$ cat src/rtl/dma_cxy_job_sched_pkg.sv
// Shared register map, control-word layout and state encodings for the DMA job scheduler.
// Pure definitions; no timing or flow control.
package dma_cxy_pkg;

  localparam logic [11:0] DMA_REG_RD   = 12'h000;
  localparam logic [11:0] DMA_REG_WR   = 12'h004;
  localparam logic [11:0] DMA_REG_LEN  = 12'h008;
  localparam logic [11:0] DMA_REG_CTRL = 12'h00C;

  localparam int CTRL_START      = 0;
  localparam int CTRL_INT_EN     = 1;
  localparam int CTRL_INT_CLR    = 2;
  localparam int CTRL_RD_INC     = 3;
  localparam int CTRL_WR_INC     = 4;
  localparam int CTRL_INT_STATUS = 5;

  typedef enum logic [2:0] {
    ST_IDLE,
    ST_PRECLR,
    ST_PROG,
    ST_WAIT_INT,
    ST_CLR,
    ST_WAIT_LOW,
    ST_DONE
  } sched_state_e;

  typedef enum logic [1:0] {
    APB_IDLE,
    APB_SETUP,
    APB_ACCESS
  } apb_phase_e;

  typedef struct packed {
    logic [31:0] rd_addr;
    logic [31:0] wr_addr;
    logic [31:0] len;
    logic        rd_inc;
    logic        wr_inc;
  } job_t;

  // Interrupt enable is always on; the status bit is read-only and written as 0.
  function automatic logic [31:0] ctrl_word(input logic start, input logic clr,
                                            input logic rd_inc, input logic wr_inc);
    logic [31:0] w;
    w                  = '0;
    w[CTRL_START]      = start;
    w[CTRL_INT_EN]     = 1'b1;
    w[CTRL_INT_CLR]    = clr;
    w[CTRL_RD_INC]     = rd_inc;
    w[CTRL_WR_INC]     = wr_inc;
    w[CTRL_INT_STATUS] = 1'b0;
    return w;
  endfunction

endpackage

$ cat src/rtl/dma_cxy_job_sched_if.sv
// APB master bus towards the DMA register window plus the DMA interrupt line.
// Zero-wait-state APB; the scheduler never stalls on PREADY.
interface dma_cxy_job_sched_if;
  logic        M_PCLKEN;
  logic        M_PSEL;
  logic        M_PENABLE;
  logic        M_PWRITE;
  logic [11:0] M_PADDR;
  logic [31:0] M_PWDATA;
  logic        dma_int;

  modport master (
    output M_PCLKEN, M_PSEL, M_PENABLE, M_PWRITE, M_PADDR, M_PWDATA,
    input  dma_int
  );

  modport slave (
    input  M_PCLKEN, M_PSEL, M_PENABLE, M_PWRITE, M_PADDR, M_PWDATA,
    output dma_int
  );
endinterface

$ cat src/rtl/dma_cxy_job_sched_rr_arb.sv
// Combinational round-robin pick: first valid bit at or after ptr, wrapping.
// Zero latency; caller decides when the result is consumed.
module dma_cxy_rr_arb #(
  parameter int N_REQ = 4
) (
  input  logic [N_REQ-1:0] valid,
  input  logic [2:0]       ptr,
  output logic [N_REQ-1:0] win_oh,
  output logic [2:0]       win_idx,
  output logic             any
);

  logic found;

  always_comb begin
    found   = 1'b0;
    win_idx = 3'd0;
    win_oh  = '0;
    any     = |valid;
    // First pass covers [ptr, N_REQ), second pass the wrapped part [0, ptr).
    for (int i = 0; i < N_REQ; i++) begin
      if (!found && valid[i] && (3'(i) >= ptr)) begin
        found   = 1'b1;
        win_idx = 3'(i);
      end
    end
    for (int i = 0; i < N_REQ; i++) begin
      if (!found && valid[i]) begin
        found   = 1'b1;
        win_idx = 3'(i);
      end
    end
    for (int i = 0; i < N_REQ; i++) begin
      win_oh[i] = found && (win_idx == 3'(i));
    end
  end

endmodule

$ cat src/rtl/dma_cxy_job_sched.sv
// Round-robin job scheduler: programs the DMA over APB, waits for its interrupt, reports done/err.
// Grant one cycle after capture; one job in flight, other requesters hold req_valid until granted.
module dma_cxy_job_sched
  import dma_cxy_pkg::*;
#(
  parameter int N_REQ       = 4,
  parameter int TIMEOUT_CYC = 65536
) (
  input  logic                 FCLK,
  input  logic                 RESET,
  input  logic [N_REQ-1:0]     req_valid,
  input  logic [N_REQ*32-1:0]  req_rd_addr,
  input  logic [N_REQ*32-1:0]  req_wr_addr,
  input  logic [N_REQ*32-1:0]  req_len,
  input  logic [N_REQ-1:0]     req_rd_inc,
  input  logic [N_REQ-1:0]     req_wr_inc,
  output logic [N_REQ-1:0]     req_grant,
  output logic [N_REQ-1:0]     req_done,
  output logic [N_REQ-1:0]     req_err,
  output logic                 busy,
  output logic [2:0]           cur_chan,
  dma_cxy_job_sched_if.master  apb
);

  sched_state_e state_q, state_d;
  apb_phase_e   phase_q, phase_d;
  logic [1:0]   widx_q, widx_d;
  job_t         job_q, job_d, cap;
  logic [2:0]   cur_q, cur_d, ptr_q, ptr_d;
  logic [31:0]  cnt_q, cnt_d;
  logic         err_q, err_d;
  logic [N_REQ-1:0] grant_q, grant_d, done_q, done_d, derr_q, derr_d;

  logic [N_REQ-1:0] win_oh;
  logic [2:0]       win_idx;
  logic             arb_any;
  logic             wr_end;

  dma_cxy_rr_arb #(.N_REQ(N_REQ)) u_arb (
    .valid   (req_valid),
    .ptr     (ptr_q),
    .win_oh  (win_oh),
    .win_idx (win_idx),
    .any     (arb_any)
  );

  always_comb begin
    cap = '0;
    for (int i = 0; i < N_REQ; i++) begin
      if (win_oh[i]) begin
        cap.rd_addr = req_rd_addr[i*32 +: 32];
        cap.wr_addr = req_wr_addr[i*32 +: 32];
        cap.len     = req_len[i*32 +: 32];
        cap.rd_inc  = req_rd_inc[i];
        cap.wr_inc  = req_wr_inc[i];
      end
    end
  end

  assign wr_end = (phase_q == APB_ACCESS);

  always_comb begin
    state_d = state_q;
    phase_d = phase_q;
    widx_d  = widx_q;
    job_d   = job_q;
    cur_d   = cur_q;
    ptr_d   = ptr_q;
    cnt_d   = cnt_q;
    err_d   = err_q;
    grant_d = '0;
    done_d  = '0;
    derr_d  = '0;

    if (phase_q == APB_SETUP)  phase_d = APB_ACCESS;
    if (phase_q == APB_ACCESS) phase_d = APB_IDLE;

    case (state_q)
      ST_IDLE: begin
        if (arb_any) begin
          job_d   = cap;
          cur_d   = win_idx;
          ptr_d   = (win_idx == 3'(N_REQ-1)) ? 3'd0 : win_idx + 3'd1;
          grant_d = win_oh;
          err_d   = 1'b0;
          widx_d  = 2'd0;
          if (cap.len == 32'd0) begin
            state_d = ST_DONE;
            err_d   = 1'b1;
          end else if (apb.dma_int) begin
            state_d = ST_PRECLR;
            phase_d = APB_SETUP;
          end else begin
            state_d = ST_PROG;
            phase_d = APB_SETUP;
          end
        end
      end
      // Clear write first, then hold until the stale interrupt has dropped.
      ST_PRECLR: begin
        if (phase_q == APB_IDLE && !apb.dma_int) begin
          state_d = ST_PROG;
          phase_d = APB_SETUP;
          widx_d  = 2'd0;
        end
      end
      ST_PROG: begin
        if (wr_end) begin
          if (widx_q == 2'd3) begin
            state_d = ST_WAIT_INT;
            cnt_d   = 32'd0;
          end else begin
            widx_d  = widx_q + 2'd1;
            phase_d = APB_SETUP;
          end
        end
      end
      ST_WAIT_INT: begin
        cnt_d = cnt_q + 32'd1;
        if (apb.dma_int) begin
          state_d = ST_CLR;
          phase_d = APB_SETUP;
          err_d   = 1'b0;
        end else if (TIMEOUT_CYC != 0 && cnt_d == 32'(TIMEOUT_CYC)) begin
          state_d = ST_CLR;
          phase_d = APB_SETUP;
          err_d   = 1'b1;
        end
      end
      ST_CLR: begin
        if (wr_end) state_d = ST_WAIT_LOW;
      end
      ST_WAIT_LOW: begin
        if (!apb.dma_int) state_d = ST_DONE;
      end
      ST_DONE: begin
        for (int i = 0; i < N_REQ; i++) begin
          done_d[i] = (cur_q == 3'(i));
          derr_d[i] = (cur_q == 3'(i)) && err_q;
        end
        state_d = ST_IDLE;
      end
      default: state_d = ST_IDLE;
    endcase
  end

  always_ff @(posedge FCLK or posedge RESET) begin
    if (RESET) begin
      state_q <= ST_IDLE;
      phase_q <= APB_IDLE;
      widx_q  <= 2'd0;
      job_q   <= '0;
      cur_q   <= 3'd0;
      ptr_q   <= 3'd0;
      cnt_q   <= 32'd0;
      err_q   <= 1'b0;
      grant_q <= '0;
      done_q  <= '0;
      derr_q  <= '0;
    end else begin
      state_q <= state_d;
      phase_q <= phase_d;
      widx_q  <= widx_d;
      job_q   <= job_d;
      cur_q   <= cur_d;
      ptr_q   <= ptr_d;
      cnt_q   <= cnt_d;
      err_q   <= err_d;
      grant_q <= grant_d;
      done_q  <= done_d;
      derr_q  <= derr_d;
    end
  end

  logic [11:0] paddr;
  logic [31:0] pwdata;

  always_comb begin
    paddr  = 12'h000;
    pwdata = 32'h0;
    if (phase_q != APB_IDLE) begin
      case (state_q)
        ST_PROG: begin
          case (widx_q)
            2'd0:    begin paddr = DMA_REG_RD;   pwdata = job_q.rd_addr; end
            2'd1:    begin paddr = DMA_REG_WR;   pwdata = job_q.wr_addr; end
            2'd2:    begin paddr = DMA_REG_LEN;  pwdata = job_q.len;     end
            default: begin paddr = DMA_REG_CTRL;
                           pwdata = ctrl_word(1'b1, 1'b0, job_q.rd_inc, job_q.wr_inc); end
          endcase
        end
        ST_PRECLR, ST_CLR: begin
          paddr  = DMA_REG_CTRL;
          pwdata = ctrl_word(1'b0, 1'b1, job_q.rd_inc, job_q.wr_inc);
        end
        default: ;
      endcase
    end
  end

  assign apb.M_PCLKEN  = 1'b1;
  assign apb.M_PSEL    = (phase_q != APB_IDLE);
  assign apb.M_PENABLE = (phase_q == APB_ACCESS);
  assign apb.M_PWRITE  = (phase_q != APB_IDLE);
  assign apb.M_PADDR   = paddr;
  assign apb.M_PWDATA  = pwdata;

  assign req_grant = grant_q;
  assign req_done  = done_q;
  assign req_err   = derr_q;
  assign busy      = (state_q != ST_IDLE);
  assign cur_chan  = cur_q;

endmodule

$ cat src/flat_wrapper.sv
// flat-port wrapper written by rule: the top's interface ports become plain ports
module dma_cxy_job_sched_flat import dma_cxy_pkg::*;
#(
  parameter int N_REQ       = 4,
  parameter int TIMEOUT_CYC = 65536
)
  (FCLK, RESET, req_valid, req_rd_addr, req_wr_addr, req_len, req_rd_inc, req_wr_inc, req_grant, req_done, req_err, busy, cur_chan, apb_M_PCLKEN, apb_M_PSEL, apb_M_PENABLE, apb_M_PWRITE, apb_M_PADDR, apb_M_PWDATA, apb_dma_int);
  dma_cxy_job_sched_if apb_i ();
  input  logic FCLK;
  input  logic RESET;
  input  logic [N_REQ-1:0] req_valid;
  input  logic [N_REQ*32-1:0] req_rd_addr;
  input  logic [N_REQ*32-1:0] req_wr_addr;
  input  logic [N_REQ*32-1:0] req_len;
  input  logic [N_REQ-1:0] req_rd_inc;
  input  logic [N_REQ-1:0] req_wr_inc;
  output logic [N_REQ-1:0] req_grant;
  output logic [N_REQ-1:0] req_done;
  output logic [N_REQ-1:0] req_err;
  output logic busy;
  output logic [2:0] cur_chan;
  output wire logic [$bits(apb_i.M_PCLKEN)-1:0] apb_M_PCLKEN;
  output wire logic [$bits(apb_i.M_PSEL)-1:0] apb_M_PSEL;
  output wire logic [$bits(apb_i.M_PENABLE)-1:0] apb_M_PENABLE;
  output wire logic [$bits(apb_i.M_PWRITE)-1:0] apb_M_PWRITE;
  output wire logic [$bits(apb_i.M_PADDR)-1:0] apb_M_PADDR;
  output wire logic [$bits(apb_i.M_PWDATA)-1:0] apb_M_PWDATA;
  input wire logic [$bits(apb_i.dma_int)-1:0] apb_dma_int;
  assign apb_M_PCLKEN = apb_i.M_PCLKEN;
  assign apb_M_PSEL = apb_i.M_PSEL;
  assign apb_M_PENABLE = apb_i.M_PENABLE;
  assign apb_M_PWRITE = apb_i.M_PWRITE;
  assign apb_M_PADDR = apb_i.M_PADDR;
  assign apb_M_PWDATA = apb_i.M_PWDATA;
  assign apb_i.dma_int = apb_dma_int;
  dma_cxy_job_sched #(.N_REQ(N_REQ), .TIMEOUT_CYC(TIMEOUT_CYC)) u_core (.FCLK(FCLK), .RESET(RESET), .req_valid(req_valid), .req_rd_addr(req_rd_addr), .req_wr_addr(req_wr_addr), .req_len(req_len), .req_rd_inc(req_rd_inc), .req_wr_inc(req_wr_inc), .req_grant(req_grant), .req_done(req_done), .req_err(req_err), .busy(busy), .cur_chan(cur_chan), .apb(apb_i));
endmodule
$ cat config.mk
export PLATFORM = asap7
export DESIGN_NAME = dma_cxy_job_sched_flat
export DESIGN_NICKNAME = d
export VERILOG_FILES = /design/src/rtl/dma_cxy_job_sched_pkg.sv /design/src/rtl/dma_cxy_job_sched_if.sv /design/src/rtl/dma_cxy_job_sched_rr_arb.sv /design/src/rtl/dma_cxy_job_sched.sv /design/src/flat_wrapper.sv
export SDC_FILE = /design/constraint.sdc
export NUM_CORES = 1
export LEC_CHECK = 0
export ABC_AREA = 1
export BUFFER_PORTS_ARGS = -buffer_cell BUFx4_ASAP7_75t_R
export CELL_PAD_IN_SITES_DETAIL_PLACEMENT = 0
export CELL_PAD_IN_SITES_GLOBAL_PLACEMENT = 1
export CORE_AREA = 3 3 29.3 26.9
export CORNER = BC
export DETAILED_ROUTE_END_ITERATION = 12
export DIE_AREA = 0 0 32.3 29.9
export PLACE_DENSITY_LB_ADDON = 0.08
export SLEW_MARGIN = 10
export SYNTH_ARGS = -nofsm -noshare
export SYNTH_HDL_FRONTEND = slang
export SYNTH_SLANG_ARGS = --single-unit
$ cat constraint.sdc
# times in ps, capacitances in fF
create_clock -name FCLK -period 710 [get_ports FCLK]
set_clock_uncertainty 5 [all_clocks]
set_input_delay 106.5 -clock FCLK [delete_from_list [all_inputs] [get_ports FCLK]]
set_output_delay 106.5 -clock FCLK [all_outputs]
set_load 1 [all_outputs]
Yosys cells after proc, flatten, opt, wreduce, memory -nomap -nowiden
Cells that the tools add are included.
{"block": "totals", "reg_bits": 156, "out_inout_bits": 64, "word_cells": 158}
{"block": "classes", "n_mux": 64, "add_sub_neg": 3, "reduce_logical": 46, "order_cmp": 4, "eq_ne": 26}
{"op": "2-to-1 mux 98 bit", "n": 4}
{"op": "one-hot mux 32 bit (2 select lines)", "n": 2}
{"op": "2-to-1 mux 32 bit", "n": 3}
{"op": "one-hot mux 32 bit (3 select lines)", "n": 1}
{"op": "2-to-1 mux 3 bit", "n": 16}
{"op": "adder 32 x 1 -> 32 bit (second input constant)", "n": 1}
{"op": "== test 32 x 17 -> 1 bit (second input constant)", "n": 1}
{"op": "logical NOT 32 bit", "n": 1}
{"op": "2-to-1 mux 2 bit", "n": 14}
{"op": "one-hot mux 12 bit (2 select lines)", "n": 1}
{"op": "logical AND 1 bit", "n": 20}
{"op": "== test 3 x 2 -> 1 bit (second input constant)", "n": 6}
{"op": "one-hot mux 3 bit (6 select lines)", "n": 1}
{"op": "2-to-1 mux 4 bit", "n": 4}
{"op": "2-to-1 mux 1 bit", "n": 13}
{"op": "2-to-1 mux 12 bit", "n": 1}
{"op": "one-hot mux 4 bit (3 select lines)", "n": 1}
{"op": "== test 3 x 1 -> 1 bit (second input constant)", "n": 3}
{"op": "== test 3 bit (second input constant)", "n": 3}
{"op": "logical NOT 3 bit", "n": 3}
{"op": "logical NOT 1 bit", "n": 8}
{"op": "!= test 2 bit (second input constant)", "n": 4}
{"op": "one-hot mux 2 bit (4 select lines)", "n": 1}
{"op": "AND reduction 7 bit", "n": 1}
{"op": "18 further kinds", "n": 30}

Logic depth before layout (Yosys ltp)
Gate-level depths: netlist of run 1.
{"block": "logic_depth", "ltp_word": 37, "mapped_depth": 18, "mapped_depth_nobuf": 17}

By module
Synthesis of run 1 repeated with hierarchy kept, for this count alone.
{"block": "unflattened", "hier_cells": 1490, "area_unflattened_um2": 185.166}
{"module": "dma_cxy_job_sched", "instances": 1, "area_per_inst_um2": 180.442, "seq_area_each_um2": 59.136, "cells_per_inst": 1443}
{"module": "dma_cxy_rr_arb", "instances": 1, "area_per_inst_um2": 4.724, "seq_area_each_um2": 0.000, "cells_per_inst": 47}

Worst setup path before layout of run 1
Ideal clock, no wire load.
{"block": "synth_timing", "path_kind": "in2reg", "from": "input port req_valid[2]", "to": "register u_core.phase_q[1]", "path_slack_ps": 349.3, "arrival_time_ps": 349.0, "path_stages": 17, "required_time_ps": 698.3, "n_path_buf": 2, "path_cell_list": "OAI21x1 > NAND2x2 > NOR3x1 > NOR2x1 > BUFx3 > BUFx3 > NAND3x1 > NAND2x1 > NOR2x1 > NAND2x1 > NOR2x1 > NAND2x1 > NOR2x1 > NAND2x2 > INVx2 > NAND2x1 > AOI21x1"}
{"block": "synth_via", "elab_chain_len": 29, "word_cells_on_any_way": 42, "cone_classes": "eq/ne (3); mux (19); reduce/logical (20)"}
{"item": "start: declaration", "line_no": "flat_wrapper.sv:11", "rtl": "input logic [N_REQ-1:0] req_valid;"}
{"item": "logical AND 1 bit (2 in a row)", "line_no": "dma_cxy_job_sched_rr_arb.sv:22", "rtl": "if (!found && valid[i] && (3'(i) >= ptr)) begin"}
{"item": "2-to-1 mux 1 bit", "line_no": "dma_cxy_job_sched_rr_arb.sv:22"}
{"item": "logical NOT 1 bit", "line_no": "dma_cxy_job_sched_rr_arb.sv:22"}
{"item": "logical AND 1 bit (2 in a row)", "line_no": "dma_cxy_job_sched_rr_arb.sv:22"}
{"item": "2-to-1 mux 1 bit", "line_no": "dma_cxy_job_sched_rr_arb.sv:22"}
{"item": "logical NOT 1 bit", "line_no": "dma_cxy_job_sched_rr_arb.sv:28", "rtl": "if (!found && valid[i]) begin"}
{"item": "logical AND 1 bit", "line_no": "dma_cxy_job_sched_rr_arb.sv:28"}
{"item": "2-to-1 mux 1 bit", "line_no": "dma_cxy_job_sched_rr_arb.sv:28"}
{"item": "[... 9 more ...]"}
{"item": "logical NOT 3 bit", "line_no": "dma_cxy_job_sched_rr_arb.sv:34", "rtl": "win_oh[i] = found && (win_idx == 3'(i));"}
{"item": "logical AND 1 bit", "line_no": "dma_cxy_job_sched_rr_arb.sv:34"}
{"item": "2-to-1 mux 98 bit (4 in a row)", "line_no": "dma_cxy_job_sched.sv:50", "rtl": "if (win_oh[i]) begin"}
{"item": "logical NOT 32 bit", "line_no": "dma_cxy_job_sched.sv:87", "rtl": "if (cap.len == 32'd0) begin"}
{"item": "2-to-1 mux 2 bit", "line_no": "dma_cxy_job_sched.sv:87"}
{"item": "2-to-1 mux 2 bit *", "line_no": "dma_cxy_job_sched.sv:80", "rtl": "if (arb_any) begin"}
{"item": "one-hot mux 2 bit (4 select lines) *", "line_no": "dma_cxy_job_sched.sv:78", "rtl": "case (state_q)"}
{"item": "named net u_core.phase_d[1]", "line_no": "dma_cxy_job_sched.sv:26", "rtl": "apb_phase_e phase_q, phase_d;"}
{"item": "end signal: assignment", "line_no": "dma_cxy_job_sched.sv:162", "rtl": "phase_q <= phase_d;"}
{"item": "end: declaration", "line_no": "dma_cxy_job_sched.sv:26"}
Mark *: on every way through the listed nets, which the timed path passes. The rest lies on a longest branch.
A chain may end at the register's enable or synchronous reset.

Worst setup path after layout of run 1
{"block": "layout_timing", "from": "register u_core.ptr_q[1]", "to": "register u_core.phase_q[1]"}
{"block": "layout_via", "elab_chain_len": 37, "word_cells_on_any_way": 53, "cone_classes": "order compare (4); eq/ne (3); mux (22); reduce/logical (24)"}
{"item": "start: declaration", "line_no": "dma_cxy_job_sched.sv:29", "rtl": "logic [2:0] cur_q, cur_d, ptr_q, ptr_d;"}
{"item": "start signal: assignment", "line_no": "dma_cxy_job_sched.sv:166", "rtl": "ptr_q <= ptr_d;"}
{"item": ">= comparator 1 x 3 -> 1 bit", "line_no": "dma_cxy_job_sched_rr_arb.sv:22"}
{"item": "logical AND 1 bit", "line_no": "dma_cxy_job_sched_rr_arb.sv:22"}
{"item": "2-to-1 mux 1 bit", "line_no": "dma_cxy_job_sched_rr_arb.sv:22"}
{"item": "logical NOT 1 bit", "line_no": "dma_cxy_job_sched_rr_arb.sv:22"}
{"item": "logical AND 1 bit (2 in a row)", "line_no": "dma_cxy_job_sched_rr_arb.sv:22"}
{"item": "2-to-1 mux 1 bit", "line_no": "dma_cxy_job_sched_rr_arb.sv:22"}
{"item": "logical NOT 1 bit", "line_no": "dma_cxy_job_sched_rr_arb.sv:22"}
{"item": "logical AND 1 bit (2 in a row)", "line_no": "dma_cxy_job_sched_rr_arb.sv:22"}
{"item": "[... 18 more ...]"}
{"item": "logical AND 1 bit", "line_no": "dma_cxy_job_sched_rr_arb.sv:34"}
{"item": "2-to-1 mux 98 bit (3 in a row)", "line_no": "dma_cxy_job_sched.sv:50"}
{"item": "2-to-1 mux 98 bit *", "line_no": "dma_cxy_job_sched.sv:50"}
{"item": "logical NOT 32 bit *", "line_no": "dma_cxy_job_sched.sv:87"}
{"item": "2-to-1 mux 2 bit *", "line_no": "dma_cxy_job_sched.sv:87"}
{"item": "2-to-1 mux 2 bit *", "line_no": "dma_cxy_job_sched.sv:80"}
{"item": "one-hot mux 2 bit (4 select lines) *", "line_no": "dma_cxy_job_sched.sv:78"}
{"item": "named net u_core.phase_d[1]", "line_no": "dma_cxy_job_sched.sv:26"}
Marked as above.

==> results.json, run 1 <==
{
  "timing.rr.start": "u_core.ptr_q[1]",
  "coreArea_um2": 616.5,
  "dp_slack_ps": 166.8,
  "root_buffer": "BUFx8",
  "async_flop_share_pct": 100.0,
  "viasPerCell": 7.206,
  "tns_ps": 0,
  "gr-usage-all-layers_pct": 9.120,
  "synth_top_cell_by_area": "DFFASRHQNx1",
  "slew_headroom_pct": 36.40,
  "nets": 2404,
  "drive_gt1_share_pct": 32.66,
  "avgSynthCellArea_um2": 0.1255,
  "grt_max_degree": 95,
  "syn2layout_area_growth_pct": 32.07,
  "cts_made_buffers": 17,
  "nFillCells": 3301,
  "path_clk_slew_ps": 11,
  "synth_area_leaders": "DFFASRHQNx1 (32%), NAND3x1 (8.7%), AO21x1 (8.3%)",
  "cp_max_fo": 35,
  "hold_path_class": "reg2reg",
  "leakagePower_nw": 131.5,
  "grt_pass1_wl_um": 10400,
  "hpwlAfterDp_um": 6128,
  "antennaDiodeCount": 0,
  "worstPathArrival_ps": 536,
  "powerDensity_mw_per_mm2": 10270,
  "fin_crit_sh_pct": 69.07,
  "start_kind": "flop",
  "setup_violations": 0,
  "grt_overflow": 0,
  "wirelength_um": 7517,
  "dieArea_um2": 965.8,
  "num_vias": 16110,
  "period_minus_slack_ps": 490.4,
  "reg2reg_depth": 18,
  "io_pins": 463,
  "p_total_mw": 2.512,
  "cts-hold-fix-buffers": 0,
  "clock.fmax_ghz": 2.039,
  "fin_cells": 2236,
  "cts.sinks": 154,
  "first_pass_iters": 4,
  "cts_resized": 0,
  "initial_core_util_pct": 30.05,
  "gp_congestion": 0.5857,
  "netlist_area_um2": 185.2,
  "synthCells": 1476,
  "postRouteAntennaNets": 0,
  "worstPathRequired_ps": 755,
  "synthDistinctLibCells": 31,
  "die_w_um": 32.30,
  "holdPathStages": 1,
  "rsz0062_at_grt": "no",
  "reg2reg_setup_slack_ps": 220,
  "synth.top_cell.area_share_pct": 31.52,
  "ys.flop_type": "DFFASRHQNx1",
  "endpoint": "u_core.phase_q[1]",
  "ys_warn_count": 1,
  "tightest_slew_ps": 203.5,
  "rows": 87,
  "stdcell_area_um2": 244.6,
  "htreeDepth": 4,
  "drt_first_iter_violations": 461,
  "peakVddDrop_mv": 4.125,
  "worstSkewPairLatency_ps": 64,
  "die_h_um": 29.90,
  "mostFrequentLayoutCell": "BUFx4",
  "port-buffer-count": 450,
  "crit_type": "reg2reg",
  "hold_ws_ps": 40.96,
  "yosysSeqAreaShare_pct": 31.52,
  "hold_violations": 0,
  "drc": 0,
  "max-cap-violations": 0,
  "cp-startpoint": "u_core.ptr_q[1]",
  "wl_per_cell_um": 3.362,
  "cts.path.max_buffers": 2,
  "fin_util_pct": 39.68,
  "place_area_um2": 237.4,
  "cts_tree": "done",
  "grt_pass1_vias": 15360,
  "placed_cells": 2204,
  "setup_slack_ps": 219.6,
  "post-cts-setup-buffers": 0,
  "drv_slew": 0,
  "run_status": "finished, final reports clean",
  "endpoint_kind": "flop",
  "r2r_end": "u_core.phase_q[1]",
  "ys_seq_elements": 154,
  "final_cell_mix": "BUFx4 (450), INVx1 (185), AO21x1 (176), NOR2x1 (161), TIEHIx1 (155)"
}
-- power by group --
group / internal [mW] / leakage, nW / switching, mW
Sequential: 0.479 / 17.4 / 0.0863
Clock: 0.244 / 6.59 / 0.163
Combinational: 0.694 / 108 / 0.845
-- kinds of logic after synthesis --
kind of cell	Yosys count	share of synthesized area, %
and+or+nand+nor	544	30.28
DFF	154	31.52
xor gates and xnor gates	10	0.8658
buffers and inverters	306	9.335
AOI/OAI and AO/OA	460	27.96
other	2	0.04723
-- layer usage --
layer / vias to the layer above / GRT usage, % / wire (um)
M3: 955 / 16.14 / 3163
M6: 0 / 0 / 0
M4: 523 / 4.273 / 736
M7: - / 0 / 0
M5: 4 / 8.262 / 1134
M1: 5999 / - / -
M2: 8632 / 16.79 / 2482
-- synthesized netlist by cell type (27+ instances only) --
library cell / count
NOR2x1: 164
OA22x2: 57
AND3x1: 27
NAND2x1: 126
DFFASRHQNx1: 154
AOI21x1: 56
AND4x1: 36
NAND3x1: 100
BUFx2: 103
AND2x2: 63
AO21x1: 176
AO32x1: 57
INVx1: 187
AO221x1: 36
-- registers in the layout, summed over array words and instances (netlist names), 2 cells and up --
signal,cells
u_core.ptr_q,2
u_core.phase_q,2
u_core.req_grant,4
u_core.widx_q,2
u_core.cur_chan,2
u_core.cnt_q,32
u_core.job_q,98
u_core.req_err,4
u_core.state_q,3
u_core.req_done,4
-- layout make-up --
| cell class | count | area [um^2] | share of cell area, % |
|---|---|---|---|
| multi-input combinational | 1014 | 109.7 | 44.82 |
| tap | 218 | 6.357 | 2.598 |
| inverter | 188 | 8.281 | 3.385 |
| sequential | 154 | 58.38 | 23.86 |
| timing repair buffer | 464 | 47.44 | 19.39 |
| tie | 166 | 7.261 | 2.968 |
| clock inverter | 12 | 1.473 | 0.6019 |
| clock buffer | 20 | 5.788 | 2.366 |
-- worst max-delay path: stages, from the launching register on --
cell	delay, ps
DFFASRHQNx1	55
OAI21x1	88
NAND2x2	28
INVx1	15
AOI21x1	13
BUFx3	40
AOI21x1	29
BUFx3	37
AOI21x1	18
INVx1	11
NOR2x1	10
NAND2x1	9
NOR2x1	10
NAND2x1	12
NOR2x1	17
NAND2x2	16
INVx2	10
NAND2x1	10
AOI21x1	10
-- worst min-delay path by stage --
| stage | slack (ps) | end | from |
|---|---|---|---|
| global route | 42 | u_core.cnt_q[29] | u_core.cnt_q[29] |
| global placement | 40 | u_core.phase_q[1] | u_core.phase_q[0] |
| CTS | 41 | u_core.cnt_q[29] | u_core.cnt_q[29] |
| floorplan | 37 | u_core.cnt_q[29] | u_core.cnt_q[29] |
| detailed placement | 41 | u_core.cnt_q[29] | u_core.cnt_q[29] |
| finish | 41 | u_core.cur_chan[0] | u_core.cur_chan[0] |
Power figures use the tool's default switching activity.
==> inputs of run 2 (changes only) <==
--- a/config.mk
+++ b/config.mk
@@ -5,14 +5,14 @@
 export SDC_FILE = /design/constraint.sdc
 export NUM_CORES = 1
 export LEC_CHECK = 0
-export ABC_AREA = 1
+export ABC_AREA = 0
 export BUFFER_PORTS_ARGS = -buffer_cell BUFx4_ASAP7_75t_R
 export CELL_PAD_IN_SITES_DETAIL_PLACEMENT = 0
 export CELL_PAD_IN_SITES_GLOBAL_PLACEMENT = 1
-export CORE_AREA = 3 3 29.3 26.9
+export CORE_AREA = 3 3 27.6 25.3
 export CORNER = BC
 export DETAILED_ROUTE_END_ITERATION = 12
-export DIE_AREA = 0 0 32.3 29.9
+export DIE_AREA = 0 0 30.6 28.3
 export PLACE_DENSITY_LB_ADDON = 0.08
 export SLEW_MARGIN = 10
 export SYNTH_ARGS = -nofsm -noshare
==> constraint.sdc (replaced) <==
# times in ps, capacitances in fF
create_clock -name FCLK -period 395 [get_ports FCLK]
set_clock_uncertainty 5 [all_clocks]
set_input_delay 59.25 -clock FCLK [delete_from_list [all_inputs] [get_ports FCLK]]
set_output_delay 59.25 -clock FCLK [all_outputs]
set_load 1 [all_outputs]
==> results.json, run 2 <==
{
  "synthSimpleGateAreaFrac_pct": 16.84,
  "placed_cells": 1897,
  "viasPerCell": 7.681,
  "gp_congestion": 0.5911,
  "antennaDiodeCount": 0,
  "cts.sinks": 154,
  "die_h_um": 28.30,
  "cts-hold-fix-buffers": 0,
  "wirelength_um": 6686,
  "grt_max_degree": 90,
  "place_area_um2": 212.4,
  "drive_gt1_share_pct": 48.84,
  "rows": 81,
  "synthDistinctLibCells": 39,
  "ys.flop_type": "DFFASRHQNx1",
  "endpoint_kind": "flop",
  "r2r_end": "u_core.state_q[1]",
  "synthCells": 1219,
  "slew_headroom_pct": 31.91,
  "port-buffer-count": 450,
  "grt_pass1_wl_um": 9244,
  "fin_util_pct": 40.97,
  "fin_cells": 1929,
  "timing.rr.start": "u_core.ptr_q[1]",
  "synth_xor_area_share_pct": 0.4982,
  "drt_first_iter_violations": 302,
  "setup_slack_ps": 15.28,
  "wl_m3_um": 2729,
  "dieArea_um2": 866.0,
  "cts_tree": "done",
  "synth_compound_area_share_pct": 37.51,
  "avgSynthCellArea_um2": 0.1320,
  "worstPathRequired_ps": 435,
  "powerDensity_mw_per_mm2": 21050,
  "grt_overflow": 0,
  "final_cell_mix": "BUFx4 (450), AO21x1 (174), OA21x2 (157), TIEHIx1 (155), DFFASRHQNx1 (154)",
  "cp_max_fo": 28,
  "synthAdderAreaFrac_pct": 0,
  "tns_ps": 0,
  "run_status": "finished, final reports clean",
  "crit_type": "reg2reg",
  "rsz0062_at_grt": "no",
  "ys_seq_elements": 154,
  "nets": 2153,
  "leakagePower_nw": 121.8,
  "top_register": "u_core.job_q",
  "setup_violations": 0,
  "drv_slew": 0,
  "worstSkewPairLatency_ps": 61,
  "initial_core_util_pct": 29.96,
  "netlist_area_um2": 161.0,
  "cts.path.max_buffers": 2,
  "reg2reg_depth": 9,
  "mostFrequentLayoutCell": "BUFx4",
  "dp_slack_ps": 5.368,
  "hold_violations": 0,
  "synth_comb_area_leader": "compound AO/OA/AOI/OAI gates",
  "hold_path_class": "in2async",
  "num_vias": 14820,
  "cts_made_buffers": 17,
  "root_buffer": "BUFx8",
  "fin_crit_sh_pct": 96.13,
  "peakVddDrop_mv": 7.421,
  "top_regs": "u_core.job_q (98), u_core.cnt_q (32)",
  "reg2reg_setup_slack_ps": 15,
  "grt_pass1_vias": 13760,
  "htreeDepth": 4,
  "post-cts-setup-buffers": 0,
  "ys_warn_count": 1,
  "synth_common_cells": "AO21x1 (174), OA21x2 (157), DFFASRHQNx1 (154), BUFx2 (115), INVx1 (106)",
  "worstPathArrival_ps": 420,
  "yosysSeqAreaShare_pct": 36.27,
  "async_flop_share_pct": 100.0,
  "first_pass_iters": 4,
  "wl_m4_um": 1016,
  "wl_m2_um": 2196,
  "post-synth-top-count-cell": "AO21x1",
  "start_kind": "flop",
  "io_pins": 463,
  "clock.fmax_ghz": 2.634,
  "max-cap-violations": 0,
  "synth_area_leaders": "DFFASRHQNx1 (36%), AO222x2 (10%), OA21x2 (10%)",
  "coreArea_um2": 537.3,
  "largest_reg_flops": 98,
  "period_minus_slack_ps": 379.7,
  "synth.top_cell.area_share_pct": 36.27,
  "gr-usage-all-layers_pct": 8.929,
  "tightest_slew_ps": 217.9,
  "syn2layout_area_growth_pct": 36.76,
  "postRouteAntennaNets": 0,
  "hpwlAfterDp_um": 5415,
  "synth_top_cell_by_area": "DFFASRHQNx1",
  "die_w_um": 30.60,
  "stdcell_area_um2": 220.1,
  "drc": 0,
  "path_clk_slew_ps": 10,
  "wl_per_cell_um": 3.466
}
run 2: cell count changes after synthesis, sizes merged, moves of 56 or more:
cell,before,now
OA22,57,1
AO222,0,93
OA21,18,157
INV,188,108
NOR2,164,23
NAND3,100,1
run 2: cell families (layout without fill, tap and decap cells):
logic type             Yosys count  after routing
AO/OA/AOI/OAI                  527            527
AND/OR/NAND/NOR                299            299
buffers and inverters          232            616
flip-flops                     154            154
XOR/XNOR                         5              5
other                            2            166
run 2: where the power goes:
part / internal [mW] / switching, mW / leakage (nW)
registers: 0.889 / 0.191 / 17.8
logic: 1.49 / 1.28 / 96.6
clock network: 0.497 / 0.284 / 7.31
run 2: how the worst max path moves through the flow:
| stage | start | end | slack (ps) |
|---|---|---|---|
| 2_1_floorplan | RESET | u_core.cnt_q[0] | 42 |
| 3_5_place_dp | req_valid[3] | u_core.state_q[1] | 5 |
| 4_1_cts | u_core.ptr_q[1] | u_core.state_q[1] | 19 |
| 5_1_grt | u_core.ptr_q[1] | u_core.state_q[1] | 6 |
| 3_3_place_gp | req_valid[3] | u_core.state_q[1] | 7 |
| 6_report | u_core.ptr_q[1] | u_core.state_q[1] | 15 |
run 2: what timing repair did:
item | 4_1_cts | 5_1_grt
hold endpoints to repair | 0 | 0
resized for setup | 1 | 0
setup endpoints to repair | 6 | 0
run 2: per-stage QoR:
stage / hold WS (ps) / total power [mW]
detailed placement: 35.45 / 3.877
global route: 10.14 / 4.809
CTS: 19.20 / 4.665
global placement: 35.41 / 3.873
floorplan: 33.50 / 3.260
finish: 10.33 / 4.634
run 2: metal layers:
metal | track usage (%) | part of all wire [%] | vias to the layer above
M7 | 0 | 0 | -
M1 | - | - | 5400
M4 | 6.778 | 15 | 318
M5 | 5.844 | 11 | 2
M3 | 15.43 | 41 | 965
M6 | 0 | 0 | 0
M2 | 16.59 | 33 | 8132
run 2: layout make-up:
type / instances / area [um^2]
fill: 2776 / 317.2
multi-input combinational: 831 / 88.37
sequential: 154 / 58.38
timing repair buffer: 476 / 48.90
tie: 166 / 7.261
clock buffer: 23 / 6.648
inverter: 108 / 4.797
tap: 162 / 4.724
clock inverter: 9 / 1.050
run 2: critical path, stage by stage, from the launching register on:
cell         delay, ps
DFFASRHQNx1         66
INVx2               16
AO21x1              18
AO32x2              51
AO222x2             47
OR4x1               26
OR5x1               32
OR5x1               47
OAI21x1             17
OA211x2             22
==> inputs of run 3 (changes only) <==
--- a/config.mk
+++ b/config.mk
@@ -9,10 +9,11 @@
 export BUFFER_PORTS_ARGS = -buffer_cell BUFx4_ASAP7_75t_R
 export CELL_PAD_IN_SITES_DETAIL_PLACEMENT = 0
 export CELL_PAD_IN_SITES_GLOBAL_PLACEMENT = 1
-export CORE_AREA = 3 3 27.6 25.3
+export CORE_AREA = 1 1 25.6 23.3
 export CORNER = BC
 export DETAILED_ROUTE_END_ITERATION = 12
-export DIE_AREA = 0 0 30.6 28.3
+export DIE_AREA = 0 0 26.6 24.3
+export HOLD_SLACK_MARGIN = 15.0
 export PLACE_DENSITY_LB_ADDON = 0.08
 export SLEW_MARGIN = 10
 export SYNTH_ARGS = -nofsm -noshare
==> results.json, run 3 (synthesis results as in run 2) <==
{
  "cp_max_fo": 64,
  "period_minus_slack_ps": 379.9,
  "crit_cells": 7,
  "worstSkewPairLatency_ps": 63,
  "port-buffer-count": 450,
  "p_comb_share_pct": 60.7,
  "slowest_delay_ps": 65,
  "place_area_um2": 212.8,
  "peakVddDrop_mv": 6.539,
  "syn2layout_area_growth_pct": 36.77,
  "root_buffer": "BUFx8",
  "gp_congestion": 0.5806,
  "antennaDiodeCount": 0,
  "hold_start": "apb_dma_int",
  "final_cell_mix": "BUFx4 (450), AO21x1 (174), OA21x2 (157), TIEHIx1 (155), DFFASRHQNx1 (154)",
  "nFillCells": 2809,
  "wl_per_cell_um": 3.032,
  "stdcell_area_um2": 220.1,
  "path_common_cell": "AO21x1",
  "wl_m2_um": 2160,
  "dieArea_um2": 646.4,
  "setup_violations": 0,
  "endpoint": "u_core.job_q[51]",
  "placed_cells": 1907,
  "cts.path.max_buffers": 2,
  "endpoint_kind": "flop",
  "viasPerCell": 7.679,
  "drc": 0,
  "wl_m3_um": 2741,
  "crit_buf_inv": 2,
  "power_frac_seq_pct": 23.0,
  "grt_pass1_wl_um": 8419,
  "leakagePower_nw": 121.7,
  "path_clk_slew_ps": 10,
  "grt_overflow": 0,
  "p_sw_share_pct": 38.31,
  "nets": 2162,
  "hold_path_class": "in2reg",
  "coreArea_um2": 544.0,
  "top_regs": "u_core.job_q (98), u_core.cnt_q (32)",
  "hpwlAfterDp_um": 4637,
  "die_h_um": 24.30,
  "gr-usage-all-layers_pct": 10.70,
  "rsz0062_at_grt": "no",
  "timing.rr.start": "u_core.ptr_q[1]",
  "max-cap-violations": 0,
  "fin_crit_sh_pct": 96.17,
  "postRouteAntennaNets": 0,
  "path_cells": "INVx2 -> AO21x1 -> OA211x2 -> BUFx3 -> AO222x2 -> AO21x1 -> OA21x2",
  "run_status": "finished, final reports clean",
  "hold_violations": 0,
  "cts_tree": "done",
  "cts.sinks": 154,
  "initial_core_util_pct": 29.59,
  "reg2reg_depth": 7,
  "slew_headroom_pct": 18.59,
  "reg2reg_setup_slack_ps": 15,
  "drv_slew": 0,
  "wl_m4_um": 565,
  "crit_type": "reg2reg",
  "r2r_end": "u_core.job_q[51]",
  "worstPathArrival_ps": 429,
  "worstPathRequired_ps": 444,
  "cts_resized": 0,
  "rows": 82,
  "clock.fmax_ghz": 2.633,
  "largest_reg_flops": 98,
  "cp-startpoint": "u_core.ptr_q[1]",
  "die_w_um": 26.60,
  "fin_cells": 1940,
  "num_vias": 14900,
  "io_pins": 463,
  "grt_pass1_vias": 14100,
  "tns_ps": 0,
  "p_int_mw": 2.822,
  "grt_max_degree": 65,
  "mostFrequentLayoutCell": "BUFx4",
  "cts_made_buffers": 17,
  "cp_top_family": "compound AO/OA/AOI/OAI gates",
  "htreeDepth": 4,
  "top_register": "u_core.job_q",
  "switching_power_mw": 1.753,
  "tightest_slew_ps": 260.5,
  "first_pass_iters": 4,
  "clock_power_share_pct": 16.2,
  "cpMaxStageDelayCell": "DFFASRHQNx1",
  "start_kind": "flop",
  "wirelength_um": 5883,
  "powerDensity_mw_per_mm2": 20780,
  "drt_first_iter_violations": 326,
  "drive_gt1_share_pct": 49.04
}
run 3: changes by cell type in the layout (fill, tap and decap cells not counted), sizes merged:
cell,before,now
INV,116,118
BUF,499,506
run 3: what timing repair did:
action                    4_1_cts  5_1_grt
setup buffers                   0        0
hold buffers                    0        1
hold endpoints to repair        0        1
run 3: worst min-delay path by stage:
stage,to,slack [ps],cells past startpoint
final,u_core.state_q[0],23,3
after global routing,u_core.state_q[0],20,3
after detailed placement,u_core.err_q,35,1
after floorplan,u_core.err_q,34,1
after global placement,u_core.err_q,35,1
after CTS,u_core.state_q[0],20,3
run 3: metrics by stage:
step	util (%)	setup WS (ps)	hold slack (ps)	power, mW
after floorplan	-	42.06	33.50	3.260
after global placement	39.12	24.45	35.21	3.847
after detailed placement	39.12	20.59	35.45	3.849
after CTS	40.46	27.64	19.50	4.599
after global routing	40.47	13.91	20.06	4.744
final	40.47	15.15	22.86	4.576
run 3: layout make-up:
| class | count | area (um^2) | area share (%) |
|---|---|---|---|
| flip-flops and latches | 154 | 58.38 | 26.52 |
| clock buffers | 21 | 6.022 | 2.735 |
| tie cells | 166 | 7.261 | 3.298 |
| inverters | 108 | 4.782 | 2.172 |
| well taps | 164 | 4.782 | 2.172 |
| clock inverters | 11 | 1.225 | 0.5563 |
| multi-input cells | 831 | 88.37 | 40.14 |
| repair buffers | 485 | 49.32 | 22.41 |
run 3: power groups by stage:
stage	combinational, mW	sequential (mW)	clock [mW]
2_1_floorplan	2.22	1.04	0
5_1_grt	2.91	1.07	0.772
6_report	2.78	1.05	0.743
4_1_cts	2.79	1.05	0.752
3_5_place_dp	2.78	1.07	0
3_3_place_gp	2.78	1.07	0
run 3: worst min-delay path, stage by stage:
cell      delay, ps
BUFx4            19
OAI21x1           8
AOI211x1         13
run 3: routing by layer:
metal  GRT usage [%]  vias to the layer above  part of all wire, %
M1                 -                     5418                    -
M2             22.74                     8156                   37
M3             20.93                      993                   47
M4             4.617                      330                  9.6
M5             4.343                        0                  7.1
M6                 0                        0                    0
M7                 0                        -                    0
